**config.mk**
```make
export PLATFORM = asap7
export DESIGN_NAME = lif_neuron_array_cfg
export DESIGN_NICKNAME = d
export VERILOG_FILES = /design/src/rtl/lif_neuron_array_cfg.sv
export SDC_FILE = /design/constraint.sdc
export NUM_CORES = 1
export LEC_CHECK = 0
export BUFFER_PORTS_ARGS = -buffer_cell BUFx4_ASAP7_75t_R
export CORE_MARGIN = 2.5
export CORE_UTILIZATION = 34
export CORNER = TC
export DETAILED_ROUTE_END_ITERATION = 8
export PLACE_DENSITY_LB_ADDON = 0.05
export SYNTH_ARGS = -nofsm -noshare
export SYNTH_HDL_FRONTEND = slang
export SYNTH_SLANG_ARGS = --single-unit
```
**constraint.sdc**
```tcl
# times in ps, capacitances in fF
create_clock -name clk -period 2850 [get_ports clk]
set_input_delay 142.5 -clock clk [delete_from_list [all_inputs] [get_ports clk]]
set_output_delay 142.5 -clock clk [all_outputs]
set_load 5 [all_outputs]
```
**src/rtl/lif_neuron_array_cfg.sv**
```systemverilog
// ---------------------------------------------------------------------------
// lif_neuron_array_cfg
//
// Array of N leaky integrate-and-fire neurons with W-bit membrane potentials.
// Each neuron leaks by v >> LEAK_SHIFT on every time step. It adds a shared
// runtime weight when its input spike is present, and the sum saturates at
// 2^W-1. The neuron fires when the result reaches the shared runtime
// threshold. After a spike it stays silent for REFRACT steps. A saturating
// aggregate counter totals every emitted spike. A registered readout port
// shows the membrane potential of one selected neuron.
//
// Ports:
//   clk          in   1            rising-edge clock
//   reset        in   1            synchronous active-high reset, beats step
//   step         in   1            time-step strobe; neurons advance only here
//   spike_in     in   N            per-neuron input spike, sampled on step
//   weight       in   W            shared synaptic weight, sampled on step
//   threshold    in   W            shared firing threshold, sampled on step
//   v_sel        in   SW           neuron index for the membrane readout
//   spike_out    out  N            registered one-cycle spike pulses
//   spike_count  out  CW           saturating total of emitted spikes
//   v_out        out  W            registered membrane of neuron v_sel
// ---------------------------------------------------------------------------
module lif_neuron_array_cfg #(
  parameter int N          = 4,
  parameter int W          = 8,
  parameter int LEAK_SHIFT = 3,
  parameter int REFRACT    = 2,
  parameter int CW         = 16,
  localparam int SW        = (N > 1) ? $clog2(N) : 1
) (
  input  logic          clk,
  input  logic          reset,
  input  logic          step,
  input  logic [N-1:0]  spike_in,
  input  logic [W-1:0]  weight,
  input  logic [W-1:0]  threshold,
  input  logic [SW-1:0] v_sel,
  output logic [N-1:0]  spike_out,
  output logic [CW-1:0] spike_count,
  output logic [W-1:0]  v_out
);

  // Refractory counters only need to hold 0..REFRACT. When there is no
  // refractory period, a single bit is kept that stays at zero.
  localparam int RW  = (REFRACT > 0) ? $clog2(REFRACT + 1) : 1;
  // Width of the per-step popcount of emitted spikes.
  localparam int PW  = $clog2(N + 1);
  // Counter addition width: wide enough for both operands plus a carry,
  // so the saturation test can never be fooled by a wrap.
  localparam int CSW = ((CW > PW) ? CW : PW) + 1;

  localparam logic [RW-1:0] REFRACT_LOAD = RW'(REFRACT);

  // Architectural state
  logic [W-1:0]  r_v     [N];
  logic [RW-1:0] r_refr  [N];
  logic [N-1:0]  r_spike;
  logic [CW-1:0] r_count;
  logic [W-1:0]  r_vOut;

  // Next-state values
  logic [W-1:0]  w_vNext    [N];
  logic [RW-1:0] w_refrNext [N];
  logic [N-1:0]  w_spikeNext;
  logic [PW-1:0] w_pop;
  logic [CSW-1:0] w_countSum;
  logic [CW-1:0] w_countNext;
  logic [W-1:0]  w_vSel;

  // One neuron's update datapath per lane. The lanes are fully independent.
  // The arithmetic is carried in W+1 bits. That way the leak never
  // underflows, and an overflow past 2^W-1 shows up in the top bit, where
  // the saturation logic can catch it. A neuron that is in refractory
  // ignores its input, keeps its membrane at zero and only counts down.
  // A firing neuron resets its membrane and reloads the refractory count.
  for (genvar g = 0; g < N; g++) begin : gNeuron
    logic [W:0]   w_leaked;
    logic [W:0]   w_sum;
    logic [W-1:0] w_vn;
    logic         w_inRefr;
    logic         w_fire;

    assign w_inRefr = (r_refr[g] != '0);
    assign w_leaked = {1'b0, r_v[g]} - ({1'b0, r_v[g]} >> LEAK_SHIFT);
    assign w_sum    = w_leaked + (spike_in[g] ? {1'b0, weight} : {(W+1){1'b0}});
    assign w_vn     = w_sum[W] ? {W{1'b1}} : w_sum[W-1:0];
    assign w_fire   = step && !w_inRefr && (w_vn >= threshold);

    assign w_spikeNext[g] = w_fire;

    assign w_vNext[g] = !step                 ? r_v[g] :
                        (w_inRefr || w_fire)  ? {W{1'b0}} :
                                                w_vn;

    assign w_refrNext[g] = !step    ? r_refr[g] :
                           w_inRefr ? r_refr[g] - RW'(1) :
                           w_fire   ? REFRACT_LOAD :
                                      {RW{1'b0}};
  end

  // Count how many neurons fire on this edge. All N lanes may fire in the
  // same step, and every one of them must land in the counter at once.
  always_comb begin
    w_pop = '0;
    for (int i = 0; i < N; i++) begin
      w_pop = w_pop + PW'(w_spikeNext[i]);
    end
  end

  // The aggregate counter sticks at its all-ones value rather than wrapping.
  // This keeps a long-running monitor from ever seeing a bogus small total.
  assign w_countSum  = CSW'(r_count) + CSW'(w_pop);
  assign w_countNext = (w_countSum > CSW'({CW{1'b1}})) ? {CW{1'b1}} : w_countSum[CW-1:0];

  // The readout mux looks at the post-update membrane values. The registered
  // v_out therefore shows the state just written at the same edge. A
  // select outside 0..N-1 matches no lane and reads as zero. This only
  // matters when N is not a power of two.
  always_comb begin
    w_vSel = '0;
    for (int i = 0; i < N; i++) begin
      if (v_sel == SW'(i)) begin
        w_vSel = w_vNext[i];
      end
    end
  end

  // Single state register for the whole array. Reset wins over step and
  // clears everything, so the first step afterwards behaves exactly like
  // the first step after power-on. Spike pulses are rebuilt every cycle.
  // This makes them single-cycle pulses, and they drop to zero on idle
  // cycles because nothing fires without a step.
  always_ff @(posedge clk) begin
    if (reset) begin
      for (int i = 0; i < N; i++) begin
        r_v[i]    <= '0;
        r_refr[i] <= '0;
      end
      r_spike <= '0;
      r_count <= '0;
      r_vOut  <= '0;
    end else begin
      for (int i = 0; i < N; i++) begin
        r_v[i]    <= w_vNext[i];
        r_refr[i] <= w_refrNext[i];
      end
      r_spike <= w_spikeNext;
      r_count <= w_countNext;
      r_vOut  <= w_vSel;
    end
  end

  assign spike_out   = r_spike;
  assign spike_count = r_count;
  assign v_out       = r_vOut;

endmodule

```
Word level (Yosys, flattened, before mapping)
Memory sizes are Yosys's and may differ from the RTL's.
Index checks and enable logic that the tools add are counted.
Word-level totals
  bits in writable memories: 40
  bits of input ports: 25
  latch bits: 0
  flip-flop bits (word level): 28
  memory bits (read-only): 0
  word-level logic and storage cells: 102
  output and inout port bits: 28
  memories kept: 2
Memory list
  r_v: words 4, bits a word 8, rd ports 4, clocked after Yosys merged registers in 0, wr ports 4, line 56  | logic [W-1:0] r_v [N];
  r_refr: words 4, bits a word 2, rd ports 4, clocked after Yosys merged registers in 0, wr ports 4, line 57  | logic [RW-1:0] r_refr [N];
Cells by class
  multipliers: 0
  mux-type cells: 44
  order comparisons: 5
  reductions and logical operators: 21
  shifts and indexed selects: 0
  div/mod/pow operators: 0
  add/sub/neg operators: 16
  eq/ne operators: 3
  bitwise operators: 8
Operator list (count)
  2-to-1 mux 8 bit: 24
  adder 9 x 8 -> 9 bit: 4
  subtractor 8 x 5 -> 9 bit: 4
  greater-or-equal comparator 8 bit: 4
  2-to-1 mux 2 bit: 16
  adder 16 x 3 -> 17 bit: 1
  > comparator 17 x 16 -> 1 bit, second input constant: 1
  2-to-1 mux 16 bit: 1
  logical AND 1 bit: 8
  OR 1 bit: 8
  nonzero test 2 bit: 4
  subtractor 2 x 1 -> 2 bit, second input constant: 4
  equality test 2 bit, second input constant: 2
  zero test 1 bit: 4
  logical OR 1 bit: 4
  adder 2 x 1 -> 3 bit: 1
  adder 3 x 1 -> 3 bit: 1
  2-to-1 mux 1 bit: 3
  adder 1 x 1 -> 2 bit: 1
  equality test 2 x 1 -> 1 bit, second input constant: 1
  zero test 2 bit: 1

Logic depth before layout (Yosys ltp)
Gate-level depths: netlist (run 1).
  depth after elaboration: 12
  mapped depth: 29
  gate-level depth less buffers: 26

Worst setup path after synthesis (run 1)
OpenSTA, ideal clock, no wires.
  kind: input-to-reg
  start point: input spike_in[0]
  end point: register r_count[0], in the netlist spike_count[0]
  arrival: 1058.8 ps
  path buffers: 3
  required time: 2828.5 ps
  path slack: 1769.7 ps
  stages: 26
  library setup time: 21.5 ps
  cells stage by stage: BUFx2 NAND2x1 FAx1 INVx1 FAx1 MAJx2 MAJx2 AO32x1 AND5x2 AO221x1 XNOR2x2 OR5x1 AO221x2 AO21x1 BUFx2 FAx1 FAx1 FAx1 INVx1 OR3x1 OR3x1 OR3x1 OR3x1 OR4x1 BUFx2 AOI21x1
On the way
  cells in the longest elaborated chain, start to end: 11
RTL lines
  start: declaration: line 35  | input logic [N-1:0] spike_in,
  2-to-1 mux 8 bit (*): line 86  | assign w_sum = w_leaked + (spike_in[g] ? {1'b0, weight} : {(W+1){1'b0}});
  adder 9 x 8 -> 9 bit (*): line 86
  2-to-1 mux 8 bit (*): line 87  | assign w_vn = w_sum[W] ? {W{1'b1}} : w_sum[W-1:0];
  greater-or-equal comparator 8 bit (*): line 88  | assign w_fire = step && !w_inRefr && (w_vn >= threshold);
  logical AND 1 bit (*): line 88
  adder 1 x 1 -> 2 bit (*): line 107  | w_pop = w_pop + PW'(w_spikeNext[i]);
  adder 2 x 1 -> 3 bit (*): line 107
  adder 3 x 1 -> 3 bit (*): line 107
  adder 16 x 3 -> 17 bit (*): line 113  | assign w_countSum = CSW'(r_count) + CSW'(w_pop);
  > comparator 17 x 16 -> 1 bit: line 114  | assign w_countNext = (w_countSum > CSW'({CW{1'b1}})) ? {CW{1'b1}} : w_countSum[CW-1:0];
  2-to-1 mux 16 bit (*): line 114
  end signal: assignment: line 149  | r_count <= w_countNext;
  end: declaration: line 59  | logic [CW-1:0] r_count;
Every way passes the cells marked *; elsewhere a longest branch is shown, timed or not.
A chain may end at the register's enable or synchronous reset.

Worst setup path after layout (run 1)
  start point: input spike_in[0]
  end point: register r_count[1], in the netlist spike_count[1]
The elaborated chain is that of the path after synthesis.

==> results of run 1 <==
## power breakdown
| group | switching [W] | total (W) | internal (W) |
|---|---|---|---|
| sequential | 0.0000115 | 0.0000548 | 0.0000433 |
| combinational | 0.000139 | 0.000268 | 0.000129 |
| clock | 0.0000121 | 0.0000296 | 0.0000174 |
## flip-flops by register name, indices dropped and copies added (netlist names)
register,flops
r_v,32
r_refr,8
spike_count,16
spike_out,4
v_out,8
## critical path, cell delays in order
cell and delay (ps):
BUFx4 39, NAND2x1 25, FAx1 72, INVx1 28
FAx1 36, MAJx2 33, MAJx2 26, AO32x1 33
AND5x2 40, AOI21x1 41, OA211x2 62, OR5x1 46
AO221x2 47, AO21x1 45, FAx1 63, FAx1 42
FAx1 41, INVx1 14, OR3x1 34, OR3x1 35
OR3x1 42, OR3x1 43, OR4x1 95, AOI21x1 26
## per-stage QoR
step | hold slack (ps) | area [um2] | std cells | worst slack (ps)
final | 57.6 | 114 | 1040 | 1726
after CTS | 57.7 | 114 | 1040 | 1738
after global placement | 58.3 | 111 | 1024 | 1682
after detailed placement | 57.1 | 111 | 1024 | 1671
after floorplan | 54.6 | 106 | 893 | 1770
after global routing | 60.2 | 114 | 1040 | 1693
## routing by layer
| metal | track usage | vias to the layer above | share of wire |
|---|---|---|---|
| M2 | 0.158 | 4782 | 0.41 |
| M3 | 0.140 | 403 | 0.50 |
| M4 | 0.0163 | 53 | 0.064 |
| M6 | 0 | 0 | 0 |
| M1 | - | 3083 | - |
| M7 | 0 | - | 0 |
| M5 | 0.0133 | 0 | 0.026 |
## cells by family after synthesis
group | after synthesis | synth area share
xor gates and xnor gates | 51 | 0.0772
adders and majority gates | 47 | 0.0787
AOI/OAI and AO/OA | 279 | 0.324
DFF | 68 | 0.187
buffers and inverters | 166 | 0.0871
and+or+nand+nor | 282 | 0.246
## cell usage in the layout, fill, tap and decap left out, types with 3 or more instances in the layout
cell type | synthesis | final
AO31x2 | 5 | 5
AOI211x1 | 11 | 11
AND2x2 | 58 | 58
OAI22x1 | 9 | 9
INVx1 | 112 | 112
OA22x2 | 11 | 11
FAx1 | 30 | 30
BUFx24 | 0 | 3
OA21x2 | 40 | 40
AO221x1 | 11 | 11
AO22x1 | 12 | 12
OAI21x1 | 22 | 22
AO21x1 | 55 | 55
AND5x1 | 7 | 7
INVx2 | 4 | 4
OR4x1 | 13 | 13
OA211x2 | 24 | 24
AO32x1 | 11 | 11
MAJx2 | 17 | 17
AND4x1 | 7 | 7
XNOR2x2 | 41 | 41
NAND3x1 | 5 | 5
DFFHQNx1 | 68 | 68
AND3x1 | 34 | 34
AOI21x1 | 43 | 43
BUFx4 | 0 | 61
AO211x2 | 5 | 5
XOR2x2 | 9 | 9
OR2x2 | 22 | 22
OR3x1 | 31 | 31
AO33x2 | 4 | 4
NAND2x1 | 66 | 66
NOR2x1 | 30 | 30
OA31x2 | 3 | 3
AOI22x1 | 4 | 4
## cell type report
type,instances,share of cell area
timing repair buffer,53,0.0474
clock buffer,13,0.0206
multi-input combinational,659,0.677
sequential,68,0.174
tap,128,0.0328
inverter,116,0.0451
clock inverter,3,0.00282
## worst min path at each step
stage                               startpoint                          to  cells after the start
floorplan           spike_count[15]$_SDFF_PP0_  spike_count[15]$_SDFF_PP0_                      1
global placement    spike_count[15]$_SDFF_PP0_  spike_count[15]$_SDFF_PP0_                      1
detailed placement  spike_count[15]$_SDFF_PP0_  spike_count[15]$_SDFF_PP0_                      1
CTS                 spike_count[15]$_SDFF_PP0_  spike_count[15]$_SDFF_PP0_                      1
global route        spike_count[15]$_SDFF_PP0_  spike_count[15]$_SDFF_PP0_                      1
finish              spike_count[15]$_SDFF_PP0_  spike_count[15]$_SDFF_PP0_                      1
==> impl_metrics.csv, run 1 <==
group,metric,value,unit
clocking,clkTransAtPathRegs,23,ps
synth,seq_area_frac_synth,0.187,
clocking,cts-buffers-inserted,9,
clocking,post_cts_resized,0,
setup_path,critical_path.endpoint,"spike_count[1]$_SDFF_PP0_",
placement,io_buffers,52,
setup_path,cp-end-kind,"flip-flop",
die,dieArea,514,um2
synth,synth_cell_types,50,
grt,grt_use_total,0.0680,
pwr,ir_drop,0.000597,V
cells_and_area,finalNetCount,962,
job,cap_violations,0,
timing,rsz0062_at_grt,"false",
detailed_routing,avgViaCountPerCell,8.00,
synth,synthFlopType,"DFFHQNx1",
detailed_routing,dr.pass1.iters,5,
setup_path,rrSetupSlack,1760,ps
timing,fmax,0.890,GHz
detailed_routing,drtAntennaViolNets,0,
die,rows,64,
timing,worst_pin_slew,174,ps
timing,finalCriticalPeriod,1124,ps
synth,yosysMostFrequentCell,"INVx1",
timing,hold_violations,0,
die,fp.dieH,22.7,um
detailed_routing,wl_m2,1220,um
clocking,cts_setup_buffers,0,
synth,synth_top_area_frac,0.187,
clocking,cts-root-buf,"BUFx4",
setup_path,startpoint_type,"primary input",
cells_and_area,seq_area,19.8,um2
synth,yosys-top-cells-count,"INVx1, DFFHQNx1, NAND2x1",
cells_and_area,drive_gt1_frac,0.356,
detailed_routing,m4_length,189,um
timing,tns,0,ps
timing,setup_viol,0,
die,die_w,22.7,um
grt,grt_overflow_total,0,
setup_path,cp-startpoint,"spike_in[0]",
setup_path,crit_fanout,23,
synth,syn_nets,948,
pwr,leakage,92.7,nW
synth,synth-seq-cells,68,
cells_and_area,utilization,0.374,
detailed_routing,drtIter0Drc,114,
detailed_routing,wl_m3,1460,um
cells_and_area,area_growth,7.24,%
cells_and_area,n_antenna_cell,0,
setup_path,crit_arrival,1172,ps
clocking,cts_hold_buf,0,
grt,grt_pass1_wl,4330,um
timing,timing.final.max_slew_violations,0,
placement,globalplace.congestion,0.561,
run_status,status,"finished, final reports clean",
cells_and_area,multi_input_area,77.1,um2
synth,syn_inst,893,
setup_path,cp_data_required_time,2898,ps
cells_and_area,n_fill_cell,1531,
detailed_routing,wire_per_inst,2.83,um
die,io_pins,53,
timing,fin_skew,5.10,ps
clocking,cts.sinks,68,
setup_path,path_class,"primary input to flip-flop",
synth,ys_warn_count,1,
pwr,finalPower,0.000352,W
synth,synth_top_cell_by_area,"DFFHQNx1",
pwr,powerDensity,3090,nW/um2
synth,synth_area_per_cell,0.119,um2
clocking,cts.htree.levels,3,
synth,async_reset_ff_frac,0,
setup_path,rr_endpoint,"spike_count[1]$_SDFF_PP0_",
die,core,304,um2
min_path,hold_path.class,"flip-flop to flip-flop",
detailed_routing,drc,0,
placement,dp.final_hpwl,2290,um
grt,grt_pass1_vias,7367,
timing,slew_headroom,0.456,
setup_path,r2r_start,"r_v[0][5]$_SDFF_PP0_",
clocking,cts_tree,"built",
synth,synthTopCellsByArea,"DFFHQNx1, XNOR2x2, FAx1",
grt,grt_max_degree,49,
synth,syn_area,106,um2
die,initial_core_util,0.349,
timing,period_share,0.394,
detailed_routing,vias,8321,
detailed_routing,wirelength,2950,um
clocking,clk_latency,66,ps
clocking,clock_path_buffers,2,
setup_path,reg2reg_depth,21,
No activity file was read; power rests on OpenSTA's default activity.
==> run 2, diff against run 1 <==
--- a/config.mk
+++ b/config.mk
@@ -5,6 +5,7 @@
 export SDC_FILE = /design/constraint.sdc
 export NUM_CORES = 1
 export LEC_CHECK = 0
+export ABC_AREA = 1
 export BUFFER_PORTS_ARGS = -buffer_cell BUFx4_ASAP7_75t_R
 export CORE_MARGIN = 2.5
 export CORE_UTILIZATION = 34
==> constraint.sdc (replaced) <==
# times in ps, capacitances in fF
create_clock -name clk -period 1082 [get_ports clk]
set_input_delay 54.1 -clock clk [delete_from_list [all_inputs] [get_ports clk]]
set_output_delay 54.1 -clock clk [all_outputs]
set_load 5 [all_outputs]
==> impl_metrics.csv, run 2 <==
group,metric,value,unit
cells_and_area,n_antenna_cell,0,
grt,use_m4,0.0198,
synth,synthTopCellsByArea,"DFFHQNx1, NAND2x1, NOR2x1",
cells_and_area,post-route-cell-area,115,um2
clocking,cts_tree,"built",
clocking,cts_hold_buf,0,
clocking,clk_latency,65,ps
setup_path,rrSetupSlack,113,ps
setup_path,path_class,"flip-flop to flip-flop",
timing,slew_headroom,0.228,
cells_and_area,final_common_cell,"INVx1",
job,cap_violations,0,
grt,grt_overflow_total,0,
setup_path,r2r_start,"r_v[0][20]$_SDFF_PP0_",
detailed_routing,m4_length,178,um
synth,yosysMostFrequentCell,"INVx1",
synth,synth-seq-cells,68,
cells_and_area,final_cell_mix,"INVx1, NAND2x1, NOR2x1",
min_path,hold_path.startpoint,"reset",
clocking,clock_path_buffers,2,
synth,synth_top_cell_by_area,"DFFHQNx1",
grt,gr-usage-m2,0.151,
detailed_routing,vias,7365,
grt,grt_most_used_layer,"M2",
cells_and_area,max_flop_register,"r_v",
clocking,cts.sinks,68,
min_path,whs_path_depth,2,
setup_path,rr_endpoint,"spike_count[1]$_SDFF_PP0_",
timing,setup_slack,113,ps
min_path,hold_path.class,"primary input to flip-flop",
synth,synthFlopType,"DFFHQNx1",
setup_path,reg2reg_depth,30,
placement,globalplace.congestion,0.556,
die,io_pins,53,
clocking,cts-buffers-inserted,9,
grt,grt_pass1_vias,6894,
clocking,cts-root-buf,"BUFx4",
setup_path,cp_data_required_time,1134,ps
synth,yosys-top-cells-count,"INVx1, NAND2x1, NOR2x1",
min_path,hold_path_end,"spike_count[0]$_SDFF_PP0_",
timing,rsz0062_at_grt,"false",
detailed_routing,drc,0,
timing,fmax,1.03,GHz
detailed_routing,wirelength,2710,um
timing,finalCriticalPeriod,969,ps
grt,grt_pass1_wl,4030,um
synth,syn_inst,935,
synth,syn_area,107,um2
die,initial_core_util,0.351,
setup_path,cp-startpoint,"r_v[0][20]$_SDFF_PP0_",
die,rows,64,
cells_and_area,finalNetCount,1024,
placement,dp.final_hpwl,2180,um
synth,syn_nets,990,
synth,ys_warn_count,1,
cells_and_area,drive_gt1_frac,0.224,
timing,worst_pin_slew,247,ps
clocking,clkTransAtPathRegs,24,ps
detailed_routing,avgViaCountPerCell,6.68,
setup_path,crit_arrival,1020,ps
synth,synth_area_per_cell,0.114,um2
timing,timing.final.max_slew_violations,0,
setup_path,max_stage_delay,70,ps
setup_path,crit_fanout,11,
detailed_routing,dr.pass1.iters,4,
grt,grt_use_m3,0.127,
placement,placed_area,113,um2
grt,grt_max_degree,57,
detailed_routing,wl_m3,1290,um
synth,async_reset_ff_frac,0,
clocking,cts_setup_buffers,0,
timing,fin_skew,4.86,ps
setup_path,startpoint_type,"flip-flop",
timing,setup_viol,0,
timing,hold_violations,0,
placement,dp_slack,102,ps
detailed_routing,wl_m2,1190,um
clocking,post_cts_resized,0,
detailed_routing,wire_per_inst,2.46,um
cells_and_area,area_growth,7.42,%
die,core,305,um2
timing,tns,0,ps
die,dieArea,517,um2
grt,grt_use_total,0.0639,
timing,period_share,0.895,
die,fp.dieH,22.7,um
synth,synth_cell_types,39,
setup_path,cp-end-kind,"flip-flop",
run_status,status,"finished, final reports clean",
detailed_routing,drtAntennaViolNets,0,
cells_and_area,largest_reg_flops,32,
synth,synth_top_area_frac,0.185,
clocking,cts.htree.levels,3,
detailed_routing,drtIter0Drc,95,
die,die_w,22.7,um
synth,seq_area_frac_synth,0.185,
placement,io_buffers,52,
setup_path,crit_path_top_delay_cell,"DFFHQNx1",
==> run 2: cell types whose count changed after synthesis, sizes merged, moves of 20 or more <==
cell,before,now
OR3,31,7
AND2,59,32
OA211,24,2
AOI21,43,81
XNOR2,42,11
NAND3,5,29
NOR2,31,115
INV,116,164
XOR2,9,40
OAI21,22,81
NAND2,68,135
AO21,55,16
BUF,50,30
==> run 2: cell families after synthesis <==
logic type,Yosys count,synth area share
xor gates and xnor gates,51,0.0766
buffers and inverters,194,0.0989
DFF,68,0.185
and+or+nand+nor,371,0.346
adders and majority gates,33,0.0610
AOI/OAI and AO/OA,218,0.232
==> run 2: worst max-delay path by stage <==
stage	endpoint	slack (ps)	cells after the start
6_report	spike_count[1]$_SDFF_PP0_	113	30
2_1_floorplan	spike_count[10]$_SDFF_PP0_	177	32
5_1_grt	spike_count[1]$_SDFF_PP0_	70	30
3_3_place_gp	spike_count[3]$_SDFF_PP0_	108	31
4_1_cts	spike_count[1]$_SDFF_PP0_	110	30
3_5_place_dp	spike_count[3]$_SDFF_PP0_	102	31
==> run 2: area by class of cell <==
| cell class | instances | area, um2 |
|---|---|---|
| fillers | 1653 | 190 |
| multi-input cells | 673 | 76.6 |
| flip-flops and latches | 68 | 19.8 |
| inverters | 164 | 7.30 |
| repair buffers | 53 | 5.39 |
| well taps | 128 | 3.73 |
| clock buffers | 15 | 2.03 |
| clock inverters | 1 | 0.0729 |
==> run 2: layer usage <==
layer  vias to the layer above  share of wire
M1                        2940              -
M2                        4165           0.44
M3                         231           0.48
M4                          29          0.066
M5                           0          0.016
M6                           0              0
M7                           -              0
==> run 2: per-stage QoR <==
stage	std cells	hold WS [ps]	utilization
5_1_grt	1102	35.4	0.377
4_1_cts	1102	38.0	0.377
3_3_place_gp	1086	68.0	0.370
2_1_floorplan	935	66.5	-
6_report	1102	37.6	0.377
3_5_place_dp	1086	68.5	0.370
==> run 2: worst max-delay path, delay by kind of cell, from the launching register on <==
family,cells,cell delay [ps]
buffers and inverters,4,79
AND/OR/NAND/NOR,16,425
AO/OA/AOI/OAI,4,107
adder cells (fa/ha/maj),6,267
flip-flops,1,70
Power of run 2 is not shown: default switching activity piles up to over one toggle a cycle in this logic, so the estimate is an artifact.
==> run 3, diff against run 2 <==
--- a/config.mk
+++ b/config.mk
@@ -11,7 +11,7 @@
 export CORE_UTILIZATION = 34
 export CORNER = TC
 export DETAILED_ROUTE_END_ITERATION = 8
-export PLACE_DENSITY_LB_ADDON = 0.05
+export PLACE_DENSITY = 0.62
 export SYNTH_ARGS = -nofsm -noshare
 export SYNTH_HDL_FRONTEND = slang
 export SYNTH_SLANG_ARGS = --single-unit
==> impl_metrics.csv, run 3 (synthesis gave the netlist of run 2 again) <==
group,metric,value,unit
timing,period_share,0.889,
timing,rsz0062_at_grt,"false",
die,fp.dieH,22.7,um
job,cap_violations,0,
timing,setup_viol,0,
cells_and_area,n_antenna_cell,0,
setup_path,cp-end-kind,"flip-flop",
grt,grt_pass1_vias,6830,
timing,setup_slack,120,ps
clocking,clkTransAtPathRegs,24,ps
clocking,cts.sinks,68,
cells_and_area,n_fill_cell,1520,
clocking,cts_hold_buf,0,
setup_path,cp_data_required_time,1135,ps
placement,io_buffers,52,
detailed_routing,dr.pass1.iters,2,
setup_path,startpoint_type,"flip-flop",
die,initial_core_util,0.351,
timing,fin_hold_ws,34.8,ps
clocking,cts_setup_buffers,0,
cells_and_area,finalNetCount,1023,
detailed_routing,drc,0,
grt,grt_use_total,0.0560,
detailed_routing,vias,7417,
cells_and_area,largest_reg_flops,32,
detailed_routing,avgViaCountPerCell,6.74,
placement,dp_slack,107,ps
grt,grt_max_degree,57,
clocking,cts_tree,"built",
detailed_routing,wirelength,2350,um
cells_and_area,max_flop_register,"r_v",
die,io_pins,53,
clocking,cts-root-buf,"BUFx4",
detailed_routing,drtAntennaViolNets,0,
detailed_routing,drtIter0Drc,91,
cells_and_area,drive_gt1_frac,0.223,
setup_path,path_class,"flip-flop to flip-flop",
die,die_w,22.7,um
timing,finalCriticalPeriod,962,ps
placement,globalplace.congestion,0.558,
cells_and_area,final_cell_mix,"INVx1, NAND2x1, NOR2x1",
grt,grt_pass1_wl,3620,um
placement,dp.final_hpwl,1920,um
clocking,cts.htree.levels,3,
min_path,hold_path.class,"primary input to flip-flop",
clocking,post_cts_resized,0,
timing,tns,0,ps
clocking,clock_path_buffers,2,
cells_and_area,multi_input_area,76.6,um2
timing,worst_pin_slew,249,ps
cells_and_area,seq_area,19.8,um2
setup_path,crit_fanout,11,
cells_and_area,final_common_cell,"INVx1",
timing,fmax,1.04,GHz
clocking,clk_latency,66,ps
setup_path,max_stage_delay,71,ps
timing,slew_headroom,0.221,
die,dieArea,517,um2
clocking,cts-buffers-inserted,9,
setup_path,crit_path_top_delay_cell,"DFFHQNx1",
timing,fin_skew,4.64,ps
detailed_routing,wire_per_inst,2.14,um
die,rows,64,
timing,timing.final.max_slew_violations,0,
die,core,305,um2
run_status,status,"finished, final reports clean",
setup_path,crit_arrival,1014,ps
cells_and_area,area_growth,7.15,%
grt,grt_overflow_total,0,
timing,hold_violations,0,
run 3: cell types whose count changed in the layout (fill, tap and decap cells not counted), sizes merged:
cell	before	now
BUF	68	64
INV	165	168
run 3: cell type report:
| type | count | area share |
|---|---|---|
| multi-input cells | 673 | 0.668 |
| flip-flops and latches | 68 | 0.173 |
| inverters | 164 | 0.0637 |
| repair buffers | 52 | 0.0463 |
| well taps | 128 | 0.0325 |
| clock buffers | 12 | 0.0135 |
| clock inverters | 4 | 0.00305 |
run 3: critical path, delay by kind of cell, from the launching register on:
family | cells | cell delay (ps)
adder cells (fa/ha/maj) | 6 | 268
flip-flops | 1 | 71
AO/OA/AOI/OAI | 4 | 105
AND/OR/NAND/NOR | 16 | 422
buffers and inverters | 4 | 78
run 3: final timing paths:
check,startpoint,endpoint,slack [ps],depth (start not counted)
max,r_v[0][20]$_SDFF_PP0_,spike_count[3]$_SDFF_PP0_,120,30
min,reset,spike_count[13]$_SDFF_PP0_,35,2
max reg2reg,r_v[0][20]$_SDFF_PP0_,spike_count[3]$_SDFF_PP0_,120,30
min reg2reg,r_refr[0][1]$_SDFFE_PP0P_,r_refr[0][0]$_SDFFE_PP0P_,67,2
run 3: layer usage:
layer / wire length, um / vias up / track usage
M1: - / 2937 / -
M2: 980 / 4116 / 0.135
M3: 1040 / 337 / 0.102
M4: 291 / 27 / 0.0262
M5: 46 / 0 / 0.00996
M6: 0 / 0 / 0
M7: 0 / - / 0
run 3: stage by stage:
stage / area [um2] / std cells / utilization
6_report: 115 / 1101 / 0.376
5_1_grt: 115 / 1101 / 0.376
4_1_cts: 115 / 1101 / 0.376
3_5_place_dp: 113 / 1085 / 0.370
3_3_place_gp: 113 / 1085 / 0.370
2_1_floorplan: 107 / 935 / -
Power of run 3 is left out for the same reason.
